### src/rtl/multi_config_counter_pkg.sv
`default_nettype none
// ============================================================================
// Module      : multi_config_counter_pkg
// Description : Shared types, default constants and sizing helpers for the
//               multi-lane credit counter.
// Revision    : 1.0 - initial release
// ============================================================================
package multi_config_counter_pkg;

  localparam int unsigned DEF_COUNT_SZ = 10;
  localparam int unsigned DEF_MAX_VAL  = (1 << DEF_COUNT_SZ) - 1;

  typedef logic [DEF_COUNT_SZ-1:0] count_t;

  // Lane-select width; a single-lane build still gets a 1-bit select.
  function automatic int unsigned lane_sel_w(input int unsigned nch);
    return (nch > 1) ? unsigned'($clog2(nch)) : 1;
  endfunction

  function automatic int unsigned max_val_of(input int unsigned sz);
    return (1 << sz) - 1;
  endfunction

endpackage
`default_nettype wire

### src/rtl/multi_config_counter_if.sv
`default_nettype none
// ============================================================================
// Module      : multi_config_counter_if
// Description : Strobe/config/read bundle shared between a credit-counter
//               block (slave) and its driver (master).
// Revision    : 1.0 - initial release
// ============================================================================
interface multi_config_counter_if
  import multi_config_counter_pkg::*;
#(
  parameter int unsigned NCH      = 4,
  parameter int unsigned COUNT_SZ = DEF_COUNT_SZ
);
  localparam int unsigned SEL_W = lane_sel_w(NCH);

  logic [NCH-1:0]          increment__ENA;
  logic [NCH*COUNT_SZ-1:0] increment_v;
  logic [NCH-1:0]          decrement__ENA;
  logic [NCH*COUNT_SZ-1:0] decrement_v;
  logic [NCH-1:0]          decrement__RDY;
  logic [NCH-1:0]          maybeDecrement__ENA;
  logic [NCH*COUNT_SZ-1:0] maybeDecrement_v;
  logic [NCH-1:0]          maybeDecrement;
  logic                    cfg__ENA;
  logic [SEL_W-1:0]        cfg_ch;
  logic [COUNT_SZ-1:0]     cfg_thresh;
  logic [NCH-1:0]          clear__ENA;
  logic [SEL_W-1:0]        read_sel;
  logic [COUNT_SZ-1:0]     read;
  logic [NCH-1:0]          positive;
  logic [NCH-1:0]          above;
  logic [NCH-1:0]          err;

  modport slave (
    input  increment__ENA, increment_v, decrement__ENA, decrement_v,
           maybeDecrement__ENA, maybeDecrement_v, cfg__ENA, cfg_ch,
           cfg_thresh, clear__ENA, read_sel,
    output decrement__RDY, maybeDecrement, read, positive, above, err
  );

  modport master (
    output increment__ENA, increment_v, decrement__ENA, decrement_v,
           maybeDecrement__ENA, maybeDecrement_v, cfg__ENA, cfg_ch,
           cfg_thresh, clear__ENA, read_sel,
    input  decrement__RDY, maybeDecrement, read, positive, above, err
  );

endinterface
`default_nettype wire

### src/rtl/multi_config_counter_lane.sv
`default_nettype none
// ============================================================================
// Module      : config_counter_lane
// Description : One saturating credit counter with threshold register and
//               registered flags. Sticky error logic under
//               MULTI_CONFIG_COUNTER_ERR_EN.
// Revision    : 1.0 - initial release
// ============================================================================
module config_counter_lane
  import multi_config_counter_pkg::*;
#(
  parameter int unsigned COUNT_SZ = DEF_COUNT_SZ,
  parameter int unsigned INIT_VAL = 0,
  parameter int unsigned MAX_VAL  = max_val_of(COUNT_SZ)
) (
  input  wire logic                CLK,
  input  wire logic                nRST,
  input  wire logic                inc_ena,
  input  wire logic [COUNT_SZ-1:0] inc_v,
  input  wire logic                dec_ena,
  input  wire logic [COUNT_SZ-1:0] dec_v,
  output logic                     dec_rdy,
  input  wire logic                maybe_ena,
  input  wire logic [COUNT_SZ-1:0] maybe_v,
  output logic                     maybe_taken,
  input  wire logic                cfg_we,
  input  wire logic [COUNT_SZ-1:0] cfg_thresh,
  input  wire logic                clear,
  output logic [COUNT_SZ-1:0]      cnt,
  output logic                     positive,
  output logic                     above,
  output logic                     err
);

  localparam logic [COUNT_SZ-1:0] c_init    = COUNT_SZ'(INIT_VAL);
  localparam logic [COUNT_SZ-1:0] c_max     = COUNT_SZ'(MAX_VAL);
  localparam logic [COUNT_SZ:0]   c_max_ext = (COUNT_SZ+1)'(MAX_VAL);

  logic [COUNT_SZ-1:0] r_cnt;
  logic [COUNT_SZ-1:0] r_thresh;
  logic                r_positive;
  logic                r_above;

  logic [COUNT_SZ:0]   w_inc_ext;
  logic [COUNT_SZ:0]   w_dec_ext;
  logic [COUNT_SZ:0]   w_sum;
  logic                w_sat;
  logic                w_illegal;
  logic [COUNT_SZ-1:0] w_next;

  assign dec_rdy     = (r_cnt >= dec_v);
  // A guarded decrement strobe blocks the maybe path even when it is refused.
  assign maybe_taken = maybe_ena && !dec_ena && (r_cnt >= maybe_v);
  assign w_illegal   = dec_ena && !dec_rdy;

  always_comb begin
    w_inc_ext = '0;
    w_dec_ext = '0;
    if (inc_ena)              w_inc_ext = {1'b0, inc_v};
    if (dec_ena && dec_rdy)   w_dec_ext = {1'b0, dec_v};
    else if (maybe_taken)     w_dec_ext = {1'b0, maybe_v};
    // Extra bit holds cnt+inc; subtraction cannot underflow since dec<=cnt.
    w_sum = {1'b0, r_cnt} + w_inc_ext - w_dec_ext;
    w_sat = (w_sum > c_max_ext);
    if (clear)      w_next = c_init;
    else if (w_sat) w_next = c_max;
    else            w_next = w_sum[COUNT_SZ-1:0];
  end

  always_ff @(posedge CLK or negedge nRST) begin
    if (!nRST) begin
      r_cnt      <= c_init;
      r_thresh   <= c_max;
      r_positive <= (INIT_VAL > 0);
      r_above    <= (INIT_VAL == MAX_VAL);
    end else begin
      r_cnt      <= w_next;
      r_positive <= (w_next != '0);
      // Flags use the threshold in force this cycle, not one being written.
      r_above    <= (w_next >= r_thresh);
      if (cfg_we) r_thresh <= cfg_thresh;
    end
  end

`ifdef MULTI_CONFIG_COUNTER_ERR_EN
  logic r_err;

  always_ff @(posedge CLK or negedge nRST) begin
    if (!nRST)                     r_err <= 1'b0;
    else if (clear)                r_err <= 1'b0;
    else if (w_sat || w_illegal)   r_err <= 1'b1;
  end

  assign err = r_err;
`else
  assign err = 1'b0;
`endif

  assign cnt      = r_cnt;
  assign positive = r_positive;
  assign above    = r_above;

endmodule
`default_nettype wire

### src/rtl/multi_config_counter.sv
`default_nettype none
// ============================================================================
// Module      : multi_config_counter
// Description : NCH independent credit counters with a shared config/read
//               port. Optional sticky errors: MULTI_CONFIG_COUNTER_ERR_EN.
// Revision    : 1.0 - initial release
// ============================================================================
module multi_config_counter
  import multi_config_counter_pkg::*;
#(
  parameter int unsigned NCH      = 4,
  parameter int unsigned COUNT_SZ = DEF_COUNT_SZ,
  parameter int unsigned INIT_VAL = 0,
  parameter int unsigned MAX_VAL  = max_val_of(COUNT_SZ)
) (
  input  wire logic             CLK,
  input  wire logic             nRST,
  multi_config_counter_if.slave bus
);

  localparam int unsigned SEL_W = lane_sel_w(NCH);

  logic [COUNT_SZ-1:0] w_cnt [NCH];
  logic [NCH-1:0]      w_cfg_we;

  for (genvar i = 0; i < NCH; i++) begin : g_lane
    localparam logic [SEL_W-1:0] c_idx = SEL_W'(i);

    // Out-of-range lane selects never match any lane and are dropped.
    assign w_cfg_we[i] = bus.cfg__ENA && (bus.cfg_ch == c_idx);

    config_counter_lane #(
      .COUNT_SZ (COUNT_SZ),
      .INIT_VAL (INIT_VAL),
      .MAX_VAL  (MAX_VAL)
    ) u_lane (
      .CLK         (CLK),
      .nRST        (nRST),
      .inc_ena     (bus.increment__ENA[i]),
      .inc_v       (bus.increment_v[i*COUNT_SZ +: COUNT_SZ]),
      .dec_ena     (bus.decrement__ENA[i]),
      .dec_v       (bus.decrement_v[i*COUNT_SZ +: COUNT_SZ]),
      .dec_rdy     (bus.decrement__RDY[i]),
      .maybe_ena   (bus.maybeDecrement__ENA[i]),
      .maybe_v     (bus.maybeDecrement_v[i*COUNT_SZ +: COUNT_SZ]),
      .maybe_taken (bus.maybeDecrement[i]),
      .cfg_we      (w_cfg_we[i]),
      .cfg_thresh  (bus.cfg_thresh),
      .clear       (bus.clear__ENA[i]),
      .cnt         (w_cnt[i]),
      .positive    (bus.positive[i]),
      .above       (bus.above[i]),
      .err         (bus.err[i])
    );
  end

  always_comb begin
    bus.read = '0;
    for (int i = 0; i < NCH; i++) begin
      if (bus.read_sel == SEL_W'(i)) bus.read = w_cnt[i];
    end
  end

endmodule
`default_nettype wire

### src/flat_wrapper.sv
// flat-port wrapper written by rule: the top's interface ports become plain ports
module multi_config_counter_flat import multi_config_counter_pkg::*;
#(
  parameter int unsigned NCH      = 4,
  parameter int unsigned COUNT_SZ = DEF_COUNT_SZ,
  parameter int unsigned INIT_VAL = 0,
  parameter int unsigned MAX_VAL  = max_val_of(COUNT_SZ)
)
  (CLK, nRST, bus_increment__ENA, bus_increment_v, bus_decrement__ENA, bus_decrement_v, bus_maybeDecrement__ENA, bus_maybeDecrement_v, bus_cfg__ENA, bus_cfg_ch, bus_cfg_thresh, bus_clear__ENA, bus_read_sel, bus_decrement__RDY, bus_maybeDecrement, bus_read, bus_positive, bus_above, bus_err);
  multi_config_counter_if #(.NCH(NCH), .COUNT_SZ(COUNT_SZ)) bus_i ();
  input  wire logic CLK;
  input  wire logic nRST;
  input wire logic [$bits(bus_i.increment__ENA)-1:0] bus_increment__ENA;
  input wire logic [$bits(bus_i.increment_v)-1:0] bus_increment_v;
  input wire logic [$bits(bus_i.decrement__ENA)-1:0] bus_decrement__ENA;
  input wire logic [$bits(bus_i.decrement_v)-1:0] bus_decrement_v;
  input wire logic [$bits(bus_i.maybeDecrement__ENA)-1:0] bus_maybeDecrement__ENA;
  input wire logic [$bits(bus_i.maybeDecrement_v)-1:0] bus_maybeDecrement_v;
  input wire logic [$bits(bus_i.cfg__ENA)-1:0] bus_cfg__ENA;
  input wire logic [$bits(bus_i.cfg_ch)-1:0] bus_cfg_ch;
  input wire logic [$bits(bus_i.cfg_thresh)-1:0] bus_cfg_thresh;
  input wire logic [$bits(bus_i.clear__ENA)-1:0] bus_clear__ENA;
  input wire logic [$bits(bus_i.read_sel)-1:0] bus_read_sel;
  output wire logic [$bits(bus_i.decrement__RDY)-1:0] bus_decrement__RDY;
  output wire logic [$bits(bus_i.maybeDecrement)-1:0] bus_maybeDecrement;
  output wire logic [$bits(bus_i.read)-1:0] bus_read;
  output wire logic [$bits(bus_i.positive)-1:0] bus_positive;
  output wire logic [$bits(bus_i.above)-1:0] bus_above;
  output wire logic [$bits(bus_i.err)-1:0] bus_err;
  assign bus_i.increment__ENA = bus_increment__ENA;
  assign bus_i.increment_v = bus_increment_v;
  assign bus_i.decrement__ENA = bus_decrement__ENA;
  assign bus_i.decrement_v = bus_decrement_v;
  assign bus_i.maybeDecrement__ENA = bus_maybeDecrement__ENA;
  assign bus_i.maybeDecrement_v = bus_maybeDecrement_v;
  assign bus_i.cfg__ENA = bus_cfg__ENA;
  assign bus_i.cfg_ch = bus_cfg_ch;
  assign bus_i.cfg_thresh = bus_cfg_thresh;
  assign bus_i.clear__ENA = bus_clear__ENA;
  assign bus_i.read_sel = bus_read_sel;
  assign bus_decrement__RDY = bus_i.decrement__RDY;
  assign bus_maybeDecrement = bus_i.maybeDecrement;
  assign bus_read = bus_i.read;
  assign bus_positive = bus_i.positive;
  assign bus_above = bus_i.above;
  assign bus_err = bus_i.err;
  multi_config_counter #(.NCH(NCH), .COUNT_SZ(COUNT_SZ), .INIT_VAL(INIT_VAL), .MAX_VAL(MAX_VAL)) u_core (.CLK(CLK), .nRST(nRST), .bus(bus_i));
endmodule
### config.mk
export PLATFORM = ihp-sg13g2
export DESIGN_NAME = multi_config_counter_flat
export DESIGN_NICKNAME = d
export VERILOG_FILES = /design/src/rtl/multi_config_counter_pkg.sv /design/src/rtl/multi_config_counter_if.sv /design/src/rtl/multi_config_counter_lane.sv /design/src/rtl/multi_config_counter.sv /design/src/flat_wrapper.sv
export SDC_FILE = /design/constraint.sdc
export NUM_CORES = 1
export LEC_CHECK = 0
export ABC_AREA = 1
export BUFFER_PORTS_ARGS = -buffer_cell sg13g2_buf_2
export CAP_MARGIN = 10
export CORE_ASPECT_RATIO = 0.8
export CORE_UTILIZATION = 45
export DETAILED_ROUTE_END_ITERATION = 10
export PLACE_DENSITY_LB_ADDON = 0.3
export SETUP_SLACK_MARGIN = 0.3
export SLEW_MARGIN = 20
export SYNTH_ARGS = -nofsm -noshare
export SYNTH_HDL_FRONTEND = slang
export SYNTH_HIERARCHICAL = 1
export SYNTH_SLANG_ARGS = --single-unit
### constraint.sdc
create_clock -name CLK -period 6.89 [get_ports CLK]
set_input_delay 0.3445 -clock CLK [delete_from_list [all_inputs] [get_ports CLK]]
set_output_delay 0.3445 -clock CLK [all_outputs]
set_load 0.02 [all_outputs]
# Word level (Yosys, flattened, before mapping)
# Index checks and enable logic that the tools add are counted.
[op_classes]
muxes = 24
n_mul = 0
n_eq_ne = 6
shift = 0
n_lt_le_gt_ge = 16
add_sub_neg = 8
bitwise = 0
n_div = 0
reduce_logical = 26
[op_table]
columns = ["op", "count"]
rows = [
  ["$mux 10", 24],
  ["$ge 10x10->1", 12],
  ["$add 10x11->11", 4],
  ["$gt 11x10->1 const B", 4],
  ["$sub 11x11->11", 4],
  ["$reduce_bool 10->1", 4],
  ["$logic_and 1x1->1", 16],
  ["$eq 2x2->1 const B", 4],
  ["$eq 2x1->1 const B", 2],
  ["$logic_not 1->1", 4],
  ["$logic_not 2->1", 2],
]
[totals]
ramBits = 0
mem_count = 0
word_cells = 96
mem_bits_ro = 0
reg_bits = 88
out_inout_bits = 30
latchBits = 0

# Logic depth before layout (Yosys ltp)
# Gate-level depths: netlist of run 1.
[logic_depth]
ltp_word = 10
depth_mapped = 44
depth_no_buf = 44

# By module
# The synthesis of run 1 kept the hierarchy.
[modules_own_cells]
columns = ["module", "cells_each", "instances", "area_per_inst_um2"]
rows = [
  ["config_counter_lane at u_core.g_lane[1].u_lane ...", 320, 3, 3701.0],
  ["config_counter_lane at u_core.g_lane[0].u_lane", 320, 1, 3733.7],
  ["multi_config_counter", 94, 1, 776.6],
]

# Worst setup path after synthesis of run 1
# No wires, ideal clock.
[synth_path]
kind = "in2reg"
start = "in bus_decrement_v[11]"
end = "reg u_core.g_lane[1].u_lane.r_above"
t_required_ns = 6.774
setup_ns = 0.116
stages = 43
arrival_ns = 2.730
path_slack_ns = 4.044
n_path_buf = 0
cell_sequence = "inv_4 > nor2_1 > nor2_2 > nand2_1 > nand2_1 > nand2_2 > nand2_2 > nand2_2 > nand2_1 > nand2_2 > nand2_2 > nand2_2 > nand2_2 > nand2_2 > inv_2 > nand2_2 > nand2_2 > xnor2_1 > (+7 left out) > nand2_2 > nand2_2 > nand2_2 > nand3_1 > nand3_1 > nand3_1 > nand2_2 > nand2_1 > a21oi_1 > nor2_1 > nand2_1 > nand2_1 > nand2_1 > nand2_1 > nand2_1 > nand2_1 > nand2_1 > nand2_1"
[synth_via]
elab_chain_cells = 8
[synth_rtl]
columns = ["element", "line", "source"]
rows = [
  ["start, declared", "flat_wrapper.sv:16", "input wire logic [$bits(bus_i.decrement_v)-1:0] bus_decrement_v;"],
  ["$ge 10x10->1 (*)", "multi_config_counter_lane.sv:51", "assign dec_rdy = (r_cnt >= dec_v);"],
  ["named net bus_decrement__RDY[1]", "flat_wrapper.sv:24", "output wire logic [$bits(bus_i.decrement__RDY)-1:0] bus_decrement__RDY;"],
  ["$logic_and 1x1->1 (*)", "multi_config_counter_lane.sv:60", "if (dec_ena && dec_rdy) w_dec_ext = {1'b0, dec_v};"],
  ["$mux 10 (*)", "multi_config_counter_lane.sv:60", ""],
  ["$sub 11x11->11 (*)", "multi_config_counter_lane.sv:63", "w_sum = {1'b0, r_cnt} + w_inc_ext - w_dec_ext;"],
  ["$gt 11x10->1", "multi_config_counter_lane.sv:64", "w_sat = (w_sum > c_max_ext);"],
  ["$mux 10 (*)", "multi_config_counter_lane.sv:66", "else if (w_sat) w_next = c_max;"],
  ["$mux 10 (*)", "multi_config_counter_lane.sv:65", "if (clear) w_next = c_init;"],
  ["$ge 10x10->1 (*)", "multi_config_counter_lane.sv:80", "r_above <= (w_next >= r_thresh);"],
  ["end signal, assigned", "multi_config_counter_lane.sv:75", "r_above <= (INIT_VAL == MAX_VAL);"],
  ["end signal, assigned", "multi_config_counter_lane.sv:80", ""],
  ["end, declared", "multi_config_counter_lane.sv:42", "logic r_above;"],
]
# The timed path passes the listed nets; every way through them passes the cells marked *.
# A chain may end at the register's enable or synchronous reset.

# Final worst setup path of run 1
[layout_path]
start = "reg u_core.g_lane[2].u_lane.r_cnt[1]"
end = "reg u_core.g_lane[2].u_lane.r_above"
[layout_via]
elab_chain_cells = 9
elab_cells_between_ends = 12
cone_classes = "add/sub (2); order compare (4); mux (4); reduce/logical (2)"
[layout_rtl]
columns = ["element", "line", "source"]
rows = [
  ["start, declared", "multi_config_counter_lane.sv:39", "logic [COUNT_SZ-1:0] r_cnt;"],
  ["start signal, assigned", "multi_config_counter_lane.sv:72", "r_cnt <= c_init;"],
  ["start signal, assigned", "multi_config_counter_lane.sv:77", "r_cnt <= w_next;"],
  ["$ge 10x10->1", "multi_config_counter_lane.sv:53", "assign maybe_taken = maybe_ena && !dec_ena && (r_cnt >= maybe_v);"],
  ["$logic_and 1x1->1", "multi_config_counter_lane.sv:53", ""],
  ["$mux 10", "multi_config_counter_lane.sv:61", "else if (maybe_taken) w_dec_ext = {1'b0, maybe_v};"],
  ["$mux 10", "multi_config_counter_lane.sv:60", ""],
  ["$sub 11x11->11 (*)", "multi_config_counter_lane.sv:63", ""],
  ["$gt 11x10->1", "multi_config_counter_lane.sv:64", ""],
  ["$mux 10 (*)", "multi_config_counter_lane.sv:66", ""],
  ["$mux 10 (*)", "multi_config_counter_lane.sv:65", ""],
  ["$ge 10x10->1 (*)", "multi_config_counter_lane.sv:80", ""],
  ["end signal, assigned", "multi_config_counter_lane.sv:75", ""],
  ["end signal, assigned", "multi_config_counter_lane.sv:80", ""],
  ["end, declared", "multi_config_counter_lane.sv:42", ""],
]
# Every way passes the cells marked *; elsewhere a longest branch is shown, timed or not.

==> impl_metrics.py, run 1 <==
metrics = {
    "power": {
        "power_uw": 3460,
        "clkPwrFrac_pct": 14.8,
        "power.density_nw_per_um2": 191,
        "power_switching_share_pct": 40.7,
        "pwr-share-seq_pct": 30.4,
        "p_int_uw": 2050,
        "combPwrFrac_pct": 54.8,
        "power_leakage_uw": 1.06,
        "switchingPower_uw": 1410,
        "worst_ir_drop_vdd_mv": 12.0,
    },
    "global_routing": {
        "grt_pass1_wl_um": 55700,
        "grt_overflow": 0,
        "track_usage_pct": 9.47,
        "grt_max_degree": 17,
        "antenna_found_initial": 0,
        "grt_pass1_vias": 9098,
    },
    "logic_synthesis": {
        "ys_ff_latch": 88,
        "ys_seq_area_share_pct": 27.6,
        "yosysWarningCount": 8,
        "synth.distinct_cells": 30,
        "syn_inst": 1374,
        "syn_area_um2": 15600,
        "avgSynthCellArea_um2": 11.4,
        "synth_nets": 1527,
    },
    "floorplanning": {
        "boundaryPins": 183,
        "die_area_um2": 49000,
        "rows": 43,
        "initial_utilization_pct": 46.2,
        "die_w_um": 243,
        "design.core.area_um2": 33800,
        "die_y_um": 202,
        "tap_cells": 0,
    },
    "critical_path": {
        "cp.arrival_ns": 3.48,
        "regToRegStartpoint": "u_core/g_lane[2].u_lane/cnt[1]$_DFF_PN0_",
        "rr_endpoint": "u_core/g_lane[2].u_lane/above$_DFF_PN0_",
        "cp.required_ns": 7.07,
        "endpoint_kind": "register",
        "worstSetupPathType": "register to register",
        "crit_path_start": "u_core/g_lane[2].u_lane/cnt[1]$_DFF_PN0_",
        "reg2reg_depth": 43,
        "cp_max_fo": 8,
        "cp_common_cell": "nand2_2",
        "critPathMaxStageDelay_ns": 0.27,
        "r2r_setup_slack_ns": 3.59,
        "cp-start-kind": "register",
        "critPathSlowestCell": "dfrbpq_1",
    },
    "timing": {
        "worst_pin_slew_ns": 0.428,
        "period_share_pct": 48.0,
        "finalHoldViolCount": 0,
        "min_period_ns": 3.30,
        "fin_setup_tns_ns": 0,
        "drv_fanout": 1,
        "finalSetupViolations": 0,
        "finalMaxSlewViolations": 0,
        "rsz0062_at_grt": "no",
        "relSlewSlack_pct": 82.9,
        "clock.fmax_ghz": 0.303,
        "fin_worst_skew_ns": 0.00639,
        "setup_slack_ns": 3.59,
    },
    "hold_path": {
        "hp-class": "primary input to register",
        "hold-path-endpoint": "u_core/g_lane[3].u_lane/cnt[0]$_DFF_PN0_",
        "min_path_cells": 2,
        "worstHoldStart": "bus_clear__ENA[3]",
    },
    "flow_run": {
        "max-cap-violations": 0,
    },
    "layout": {
        "final-instance-count-excl-fill": 1594,
        "fill_cells": 2084,
        "num-nets-final": 1741,
        "final_area_um2": 18100,
        "drive_above_1_share_pct": 21.5,
        "n_antenna_cell": 0,
        "area_delta_synth_final_pct": 16.1,
    },
    "clock_network": {
        "post_cts_resized": 0,
        "ctsHoldBuffers": 0,
        "htree_levels": 4,
        "cts-root-buf": "buf_8",
        "cts_setup_buffers": 0,
        "clk_path_buf_depth": 2,
        "cts_made_buffers": 17,
        "clk_latency_ns": 0.30,
        "clk_pin_slew_ns": 0.03,
        "cts_tree": "done",
        "clock_sinks": 88,
    },
    "route": {
        "drt-vias-per-instance": 5.62,
        "routedWlPerCell_um": 22.4,
        "wl_metal4_um": 768,
        "vias": 8960,
        "drc": 0,
        "drtAntennaViolNets": 0,
        "drt_iter0_markers": 338,
        "drtPass1Iterations": 4,
        "metal2Wirelength_um": 18400,
        "finalWirelength_um": 35700,
        "metal3WireLength_um": 16600,
    },
    "placement": {
        "portBuffers": 178,
        "dpl_cell_area_um2": 17300,
        "place_congestion": 0.512,
        "place_worst_setup_slack_ns": 3.45,
        "dp.cells": 1569,
        "detailed_place_hpwl_um": 30600,
    },
    "outcome": {
        "violations": "fanout limit",
        "status": "complete, but fails checks",
    },
}
-- flip-flops by register name, summed over array words and instances (netlist names) --
register / cells
u_core/g_lane.u_lane/positive: 4
u_core/g_lane.u_lane/above: 4
u_core/g_lane.u_lane/r_thresh: 40
u_core/g_lane.u_lane/cnt: 40
-- routing by layer --
layer	vias up	part of all wire, %	GRT usage, %
Metal2	3950	51	22.1
Metal5	-	0	0
Metal1	4843	-	-
Metal3	167	46	16.2
Metal4	0	2.1	0
-- cells in the mapped netlist --
library cell	n	area share [%]
o21ai_1	68	4.0
a221oi_1	4	0.37
buf_8	1	0.15
or2_1	8	0.46
nor2_1	140	6.5
nand2_2	91	6.3
xor2_1	32	3.0
dfrbpq_1	88	28
a21o_1	8	0.65
nand2b_1	32	1.9
nor2b_1	42	2.4
inv_2	27	1.3
a21oi_1	87	5.1
inv_4	8	0.56
nor3_1	26	1.5
buf_4	1	0.093
nand4_1	4	0.28
nor3_2	4	0.42
tielo	4	0.19
nand3_1	52	3.0
nand3b_1	8	0.65
nor2_2	4	0.28
inv_1	164	5.7
a22oi_1	40	2.8
buf_1	16	0.74
nand2_1	302	14
nor4_1	12	0.84
xnor2_1	84	7.8
a21oi_2	13	1.2
and2_1	4	0.23
-- worst max-delay path by stage --
stage | to | slack (ns) | cells past startpoint
global placement | u_core/g_lane[2].u_lane/above$_DFF_PN0_ | 3.53 | 45
CTS | u_core/g_lane[2].u_lane/above$_DFF_PN0_ | 3.59 | 43
finish | u_core/g_lane[2].u_lane/above$_DFF_PN0_ | 3.59 | 43
floorplan | u_core/g_lane[1].u_lane/above$_DFF_PN0_ | 4.04 | 43
detailed placement | u_core/g_lane[2].u_lane/above$_DFF_PN0_ | 3.45 | 45
global route | u_core/g_lane[2].u_lane/above$_DFF_PN0_ | 3.16 | 40
-- power by group through the flow --
stage                     combinational, uW  sequential (uW)  clock [uW]
after floorplan                        1500             1010           0
after global routing                   2130             1070         537
after global placement                 1840             1060           0
after detailed placement               1880             1060           0
final                                  1890             1050         511
after CTS                              1890             1060         516
-- kinds of logic after synthesis --
group                  count (synthesis)  share of synthesized area [%]
flip-flops                            88                           27.6
AND/OR/NAND/NOR                      729                           38.9
other                                  4                          0.186
XOR/XNOR                             116                           10.8
buffers and inverters                217                           8.52
AO/OA/AOI/OAI                        220                           14.0
-- final cells by class --
class / count / area [um2] / area share (%)
multi-input combinational: 1065 / 9940 / 54.9
tie: 4 / 29.0 / 0.160
inverter: 199 / 1180 / 6.49
sequential: 88 / 4310 / 23.8
clock buffer: 17 / 749 / 4.13
timing repair buffer: 213 / 1870 / 10.3
clock inverter: 8 / 43.5 / 0.240
-- worst max-delay path, delay by kind of cell (launching register included) --
family / cells / cell delay (ns)
xor gates and xnor gates: 1 / 0.11
DFF: 1 / 0.27
buffers and inverters: 2 / 0.22
and+or+nand+nor: 37 / 2.23
AOI/OAI and AO/OA: 3 / 0.35
-- stage by stage --
step                util (%)  hold WS, ns
global route            53.6        0.229
floorplan                  -        0.281
finish                  53.6        0.239
CTS                     53.6        0.226
global placement        51.3        0.300
detailed placement      51.3        0.305
-- cells in the final DEF (no fill, tap or decap), types with 35 or more instances in the layout --
| master | count |
|---|---|
| buf_2 | 178 |
| nand3_1 | 52 |
| xnor2_1 | 84 |
| nor2_1 | 140 |
| buf_1 | 35 |
| nand2_1 | 302 |
| o21ai_1 | 68 |
| a21oi_1 | 87 |
| a22oi_1 | 40 |
| inv_1 | 172 |
| nand2_2 | 91 |
| nor2b_1 | 42 |
| dfrbpq_1 | 88 |
No activity file was read; power rests on OpenSTA's default activity.
==> run 2, diff against run 1 <==
==> constraint.sdc (replaced) <==
create_clock -name CLK -period 2.65 [get_ports CLK]
set_input_delay 0.1325 -clock CLK [delete_from_list [all_inputs] [get_ports CLK]]
set_output_delay 0.1325 -clock CLK [all_outputs]
set_load 0.02 [all_outputs]
==> run 2 against run 1 <==
Effect of this change: the run ends with fanout limit, setup timing unresolved; hold slack got worse by 0.20 ns; register-to-register slack got worse by 4.2 ns; sequential power rose to 2.6 times the previous value; flip-flop and latch count did not move; total power rose to 3.5 times the previous value; highest routed layer is now Metal5; non-clock buffer count rose by 499; via count rose by 26%; sequential share of layout area fell by 4.6 points; worst setup slack got worse by 4.2 ns; largest cell class unchanged; global-route usage rose by 1.9 points.
==> impl_metrics.py, run 2 (same netlist as run 1, synthesis figures left out) <==
metrics = {
    "layout": {
        "regArea_um2": 4340,
        "fill_cells": 1827,
        "n_antenna_cell": 0,
        "final_cell_mix": "486 x buf_1, 222 x nand2_1, 221 x buf_2, 171 x nand2_2, 156 x inv_1",
        "final-instance-count-excl-fill": 2099,
        "num-nets-final": 2240,
        "final_util_pct": 66.9,
        "area_delta_synth_final_pct": 44.8,
        "multi_input_area_um2": 10400,
        "drive_above_1_share_pct": 25.9,
        "layout_commonest_cell": "buf_1",
    },
    "power": {
        "power_leakage_uw": 0.839,
        "power_uw": 12100,
        "worst_ir_drop_vdd_mv": 27.4,
        "power.density_nw_per_um2": 534,
    },
    "route": {
        "drt-vias-per-instance": 5.37,
        "drtPass1Iterations": 5,
        "drc": 0,
        "routedWlPerCell_um": 21.5,
        "vias": 11272,
        "finalWirelength_um": 45200,
        "drt_iter0_markers": 610,
        "drtAntennaViolNets": 0,
    },
    "timing": {
        "min_period_ns": 3.23,
        "finalMaxSlewViolations": 0,
        "finalHoldViolCount": 0,
        "fin_setup_tns_ns": -7.29,
        "period_share_pct": 122,
        "finalSetupViolations": 38,
        "fin_worst_skew_ns": 0.00496,
        "rsz0062_at_grt": "yes",
        "worst_pin_slew_ns": 0.443,
        "clock.fmax_ghz": 0.309,
        "relSlewSlack_pct": 82.3,
        "setup_slack_ns": -0.585,
        "drv_fanout": 1,
    },
    "clock_network": {
        "cts-root-buf": "buf_8",
        "clk_pin_slew_ns": 0.03,
        "clk_path_buf_depth": 2,
        "cts_tree": "done",
        "clock_sinks": 88,
        "cts_made_buffers": 17,
        "ctsHoldBuffers": 0,
        "clk_latency_ns": 0.29,
        "htree_levels": 4,
    },
    "placement": {
        "place_congestion": 0.512,
        "detailed_place_hpwl_um": 33800,
        "portBuffers": 178,
        "dp.cells": 1875,
    },
    "floorplanning": {
        "rows": 43,
        "initial_utilization_pct": 46.2,
        "die_y_um": 202,
        "die_area_um2": 49000,
        "die_w_um": 243,
        "tap_cells": 0,
        "design.core.area_um2": 33800,
        "boundaryPins": 183,
    },
    "critical_path": {
        "crit_buf_inv": 16,
        "endpoint_kind": "register",
        "critPathSlowestCell": "dfrbpq_2",
        "critPathMaxStageDelay_ns": 0.20,
        "cp_common_cell": "buf_1",
        "worstSetupPathType": "register to register",
        "cp_max_fo": 4,
        "cp.arrival_ns": 3.41,
        "crit_family": "simple AND/OR/NAND/NOR gates",
        "cp.required_ns": 2.83,
        "cp-start-kind": "register",
    },
    "outcome": {
        "status": "complete, but fails checks",
        "violations": "fanout limit, setup timing",
    },
    "global_routing": {
        "antenna_found_initial": 0,
        "grt_pass1_vias": 10842,
        "track_usage_pct": 11.4,
        "grt_pass1_wl_um": 67200,
        "grt_overflow": 0,
        "grt_max_degree": 17,
    },
    "flow_run": {
        "max-cap-violations": 0,
    },
    "hold_path": {
        "hp-class": "primary input to register",
    },
}
run 2: changes by cell type in the layout (fill, tap and decap cells not counted), moves of 15 or more:
cell      delta
buf_1      +451
nand2_1     -80
nand2_2     +80
buf_2       +43
inv_1       -16
dfrbpq_1    -15
dfrbpq_2    +15
run 2: layout make-up:
class,count,area share (%)
inverters,199,5.38
flip-flops and latches,88,19.2
clock inverters,8,0.193
clock buffers,23,3.51
multi-input cells,1065,46.2
repair buffers,712,25.4
tie cells,4,0.128
run 2: per-layer routing:
layer	share of wire [%]	vias up	wire (um)	track usage, %
Metal1	-	5865	-	-
Metal2	53	4978	24000	28.1
Metal3	41	427	18700	17.9
Metal4	5.7	2	2560	0.408
Metal5	0.051	-	23	0
run 2: worst paths after layout:
path | slack (ns) | cells after the start | startpoint | end
setup / recovery | -0.58 | 42 | u_core/g_lane[2].u_lane/cnt[3]$_DFF_PN0_ | u_core/g_lane[2].u_lane/above$_DFF_PN0_
min in group asynchronous | 0.10 | 1 | nRST | u_core/g_lane[2].u_lane/r_thresh[1]$_DFFE_PN1P_
max in group asynchronous | 1.78 | 4 | nRST | u_core/g_lane[3].u_lane/r_thresh[2]$_DFFE_PN1P_
hold / removal | 0.03 | 2 | bus_cfg_thresh[8] | u_core/g_lane[2].u_lane/r_thresh[8]$_DFFE_PN1P_
hold reg to reg | 0.30 | 2 | u_core/g_lane[3].u_lane/r_thresh[9]$_DFFE_PN1P_ | u_core/g_lane[3].u_lane/above$_DFF_PN0_
setup reg to reg | -0.58 | 42 | u_core/g_lane[2].u_lane/cnt[3]$_DFF_PN0_ | u_core/g_lane[2].u_lane/above$_DFF_PN0_
run 2: timing repair:
action	in CTS	in global routing
pin swaps	82	93
setup buffers	150	43
resized for setup	91	76
endpoints found under the setup margin	48	48
run 2: through the flow:
step	hold WS [ns]	setup slack [ns]	instance area [um2]
finish	0.0347	-0.585	22600
global route	0.0211	-0.849	22600
CTS	0.0216	-0.300	22000
detailed placement	0.297	-0.395	19800
global placement	0.297	-0.273	19800
floorplan	0.191	-0.0339	15800
run 2: power by group:
part           internal [uW]  total (uW)  switching [uW]
logic                   3790        8020            4230
registers               2410        2680             273
clock network            937        1370             432
==> run 3, diff against run 2 <==
==> constraint.sdc (replaced) <==
create_clock -name CLK -period 4 [get_ports CLK]
set_input_delay 0.2 -clock CLK [delete_from_list [all_inputs] [get_ports CLK]]
set_output_delay 0.2 -clock CLK [all_outputs]
set_load 0.02 [all_outputs]
==> run 3 against run 2 <==
Effect of this change: the run ends with fanout limit unresolved; sequential power fell by 32%; flip-flop and latch count did not move; worst setup slack better by 1.3 ns; via count decreased by 20%; total power down 51%; wire length down 21%; hold slack better by 0.058 ns; clock skew rose by 0.0045 ns; register-to-register slack improved by 1.3 ns; die area is the same; fmax down 2.0%; largest power group unchanged.
==> impl_metrics.py, run 3 (same netlist as run 1, synthesis figures left out) <==
metrics = {
    "placement": {
        "detailed_place_hpwl_um": 30900,
        "place_worst_setup_slack_ns": 0.690,
        "portBuffers": 178,
        "place_congestion": 0.498,
    },
    "layout": {
        "n_antenna_cell": 0,
        "final_util_pct": 53.7,
        "drive_above_1_share_pct": 21.6,
        "layout_commonest_cell": "nand2_1",
        "multi_input_area_um2": 9940,
        "num-nets-final": 1742,
        "final_cell_mix": "302 x nand2_1, 179 x buf_2, 172 x inv_1, 140 x nor2_1, 91 x nand2_2",
        "regArea_um2": 4310,
        "fill_cells": 2082,
        "area_delta_synth_final_pct": 16.1,
    },
    "clock_network": {
        "cts_tree": "done",
        "clk_pin_slew_ns": 0.03,
        "clock_sinks": 88,
        "clk_latency_ns": 0.30,
        "clk_path_buf_depth": 2,
        "htree_levels": 4,
        "ctsHoldBuffers": 0,
        "cts_made_buffers": 17,
        "cts-root-buf": "buf_8",
    },
    "route": {
        "drc": 0,
        "drtPass1Iterations": 5,
        "routedWlPerCell_um": 22.5,
        "metal3WireLength_um": 16600,
        "finalWirelength_um": 35900,
        "wl_metal4_um": 822,
        "drt-vias-per-instance": 5.65,
        "metal2Wirelength_um": 18400,
        "vias": 9015,
        "drtAntennaViolNets": 0,
        "drt_iter0_markers": 369,
    },
    "timing": {
        "setup_slack_ns": 0.699,
        "clock.fmax_ghz": 0.303,
        "fin_worst_skew_ns": 0.00946,
        "finalSetupViolations": 0,
        "relSlewSlack_pct": 82.0,
        "finalHoldViolCount": 0,
        "rsz0062_at_grt": "no",
        "hold_slack_ns": 0.0930,
        "drv_fanout": 1,
        "min_period_ns": 3.30,
        "period_share_pct": 82.5,
        "worst_pin_slew_ns": 0.452,
        "finalMaxSlewViolations": 0,
        "fin_setup_tns_ns": 0,
    },
    "global_routing": {
        "grt_overflow": 0,
        "antenna_found_initial": 0,
        "grt_pass1_vias": 9162,
        "track_usage_pct": 9.54,
        "grt_pass1_wl_um": 56000,
        "grt_max_degree": 17,
    },
    "critical_path": {
        "crit_path_start": "u_core/g_lane[1].u_lane/cnt[2]$_DFF_PN0_",
        "endpoint_kind": "register",
        "cp_common_cell": "nand2_2",
        "critPathSlowestCell": "dfrbpq_1",
        "worstSetupPathType": "register to register",
        "critPathMaxStageDelay_ns": 0.28,
        "cp_max_fo": 8,
        "regToRegStartpoint": "u_core/g_lane[1].u_lane/cnt[2]$_DFF_PN0_",
        "cp-start-kind": "register",
        "cp.arrival_ns": 3.48,
        "cp.required_ns": 4.18,
    },
    "floorplanning": {
        "die_y_um": 202,
        "initial_utilization_pct": 46.2,
        "die_area_um2": 49000,
        "tap_cells": 0,
        "design.core.area_um2": 33800,
        "rows": 43,
        "boundaryPins": 183,
        "die_w_um": 243,
    },
    "power": {
        "switchingPower_uw": 2430,
        "p_int_uw": 3540,
        "worst_ir_drop_vdd_mv": 8.96,
        "combPwrFrac_pct": 55.0,
        "power_leakage_uw": 1.06,
        "clkPwrFrac_pct": 14.7,
        "power_switching_share_pct": 40.7,
        "power.density_nw_per_um2": 329,
        "pwr-share-seq_pct": 30.3,
    },
    "flow_run": {
        "max-cap-violations": 0,
    },
    "outcome": {
        "violations": "fanout limit",
        "status": "complete, but fails checks",
    },
    "hold_path": {
        "hp-class": "primary input to register",
        "worstHoldStart": "bus_clear__ENA[1]",
    },
}
run 3: changes by cell type in the layout (fill, tap and decap cells not counted), moves of 16 or more:
cell	change
inv_1	+16
buf_1	-451
nand2_1	+80
nand2_2	-80
buf_2	-42
run 3: worst paths after layout:
| kind | endpoint | slack (ns) | depth (start not counted) |
|---|---|---|---|
| max in group asynchronous | u_core/g_lane[0].u_lane/cnt[3]$_DFF_PN0_ | 2.87 | 5 |
| setup / recovery | u_core/g_lane[1].u_lane/above$_DFF_PN0_ | 0.70 | 40 |
| hold / removal | u_core/g_lane[1].u_lane/cnt[0]$_DFF_PN0_ | 0.09 | 2 |
| min in group asynchronous | u_core/g_lane[2].u_lane/cnt[4]$_DFF_PN0_ | 0.14 | 1 |
| hold reg to reg | u_core/g_lane[0].u_lane/above$_DFF_PN0_ | 0.31 | 2 |
| setup reg to reg | u_core/g_lane[1].u_lane/above$_DFF_PN0_ | 0.70 | 40 |
run 3: layout make-up:
class                           count  share of cell area [%]
Tie cell                            4                   0.160
Inverter                          199                    6.48
Timing Repair Buffer              214                    10.4
Clock inverter                      8                   0.240
Multi-Input combinational cell   1065                    54.8
Sequential cell                    88                    23.8
Clock buffer                       17                    4.13
run 3: through the flow:
| step | power, uW | instance area [um2] | std cells |
|---|---|---|---|
| floorplan | 4320 | 15600 | 1374 |
| global placement | 4990 | 17300 | 1568 |
| detailed placement | 5070 | 17300 | 1568 |
| CTS | 5970 | 18100 | 1593 |
| global route | 6450 | 18100 | 1595 |
| finish | 5970 | 18100 | 1595 |
run 3: critical path, delay by kind of cell (launching register included):
kind	cells	cell delay [ns]
simple gates	33	1.93
xor+xnor	3	0.46
flops	1	0.28
compound gates	2	0.27
buf+inv	2	0.23
run 3: power by group through the flow:
stage | Clock [uW] | Sequential (uW) | Combinational [uW]
floorplan | 0 | 1740 | 2580
global placement | 0 | 1820 | 3170
detailed placement | 0 | 1820 | 3240
CTS | 883 | 1810 | 3270
global route | 918 | 1850 | 3680
finish | 876 | 1810 | 3280
run 3: what timing repair did:
item | 4_1_cts | 5_1_grt
setup endpoints to repair | 0 | 2
resized for setup | 0 | 3
setup buffers | 0 | 2
run 3: layer usage:
| layer | up-vias | global-route usage, % | share of wire, % |
|---|---|---|---|
| Metal5 | - | 0 | 0.0084 |
| Metal4 | 2 | 0.0174 | 2.3 |
| Metal3 | 150 | 16.3 | 46 |
| Metal2 | 4018 | 22.3 | 51 |
| Metal1 | 4845 | - | - |
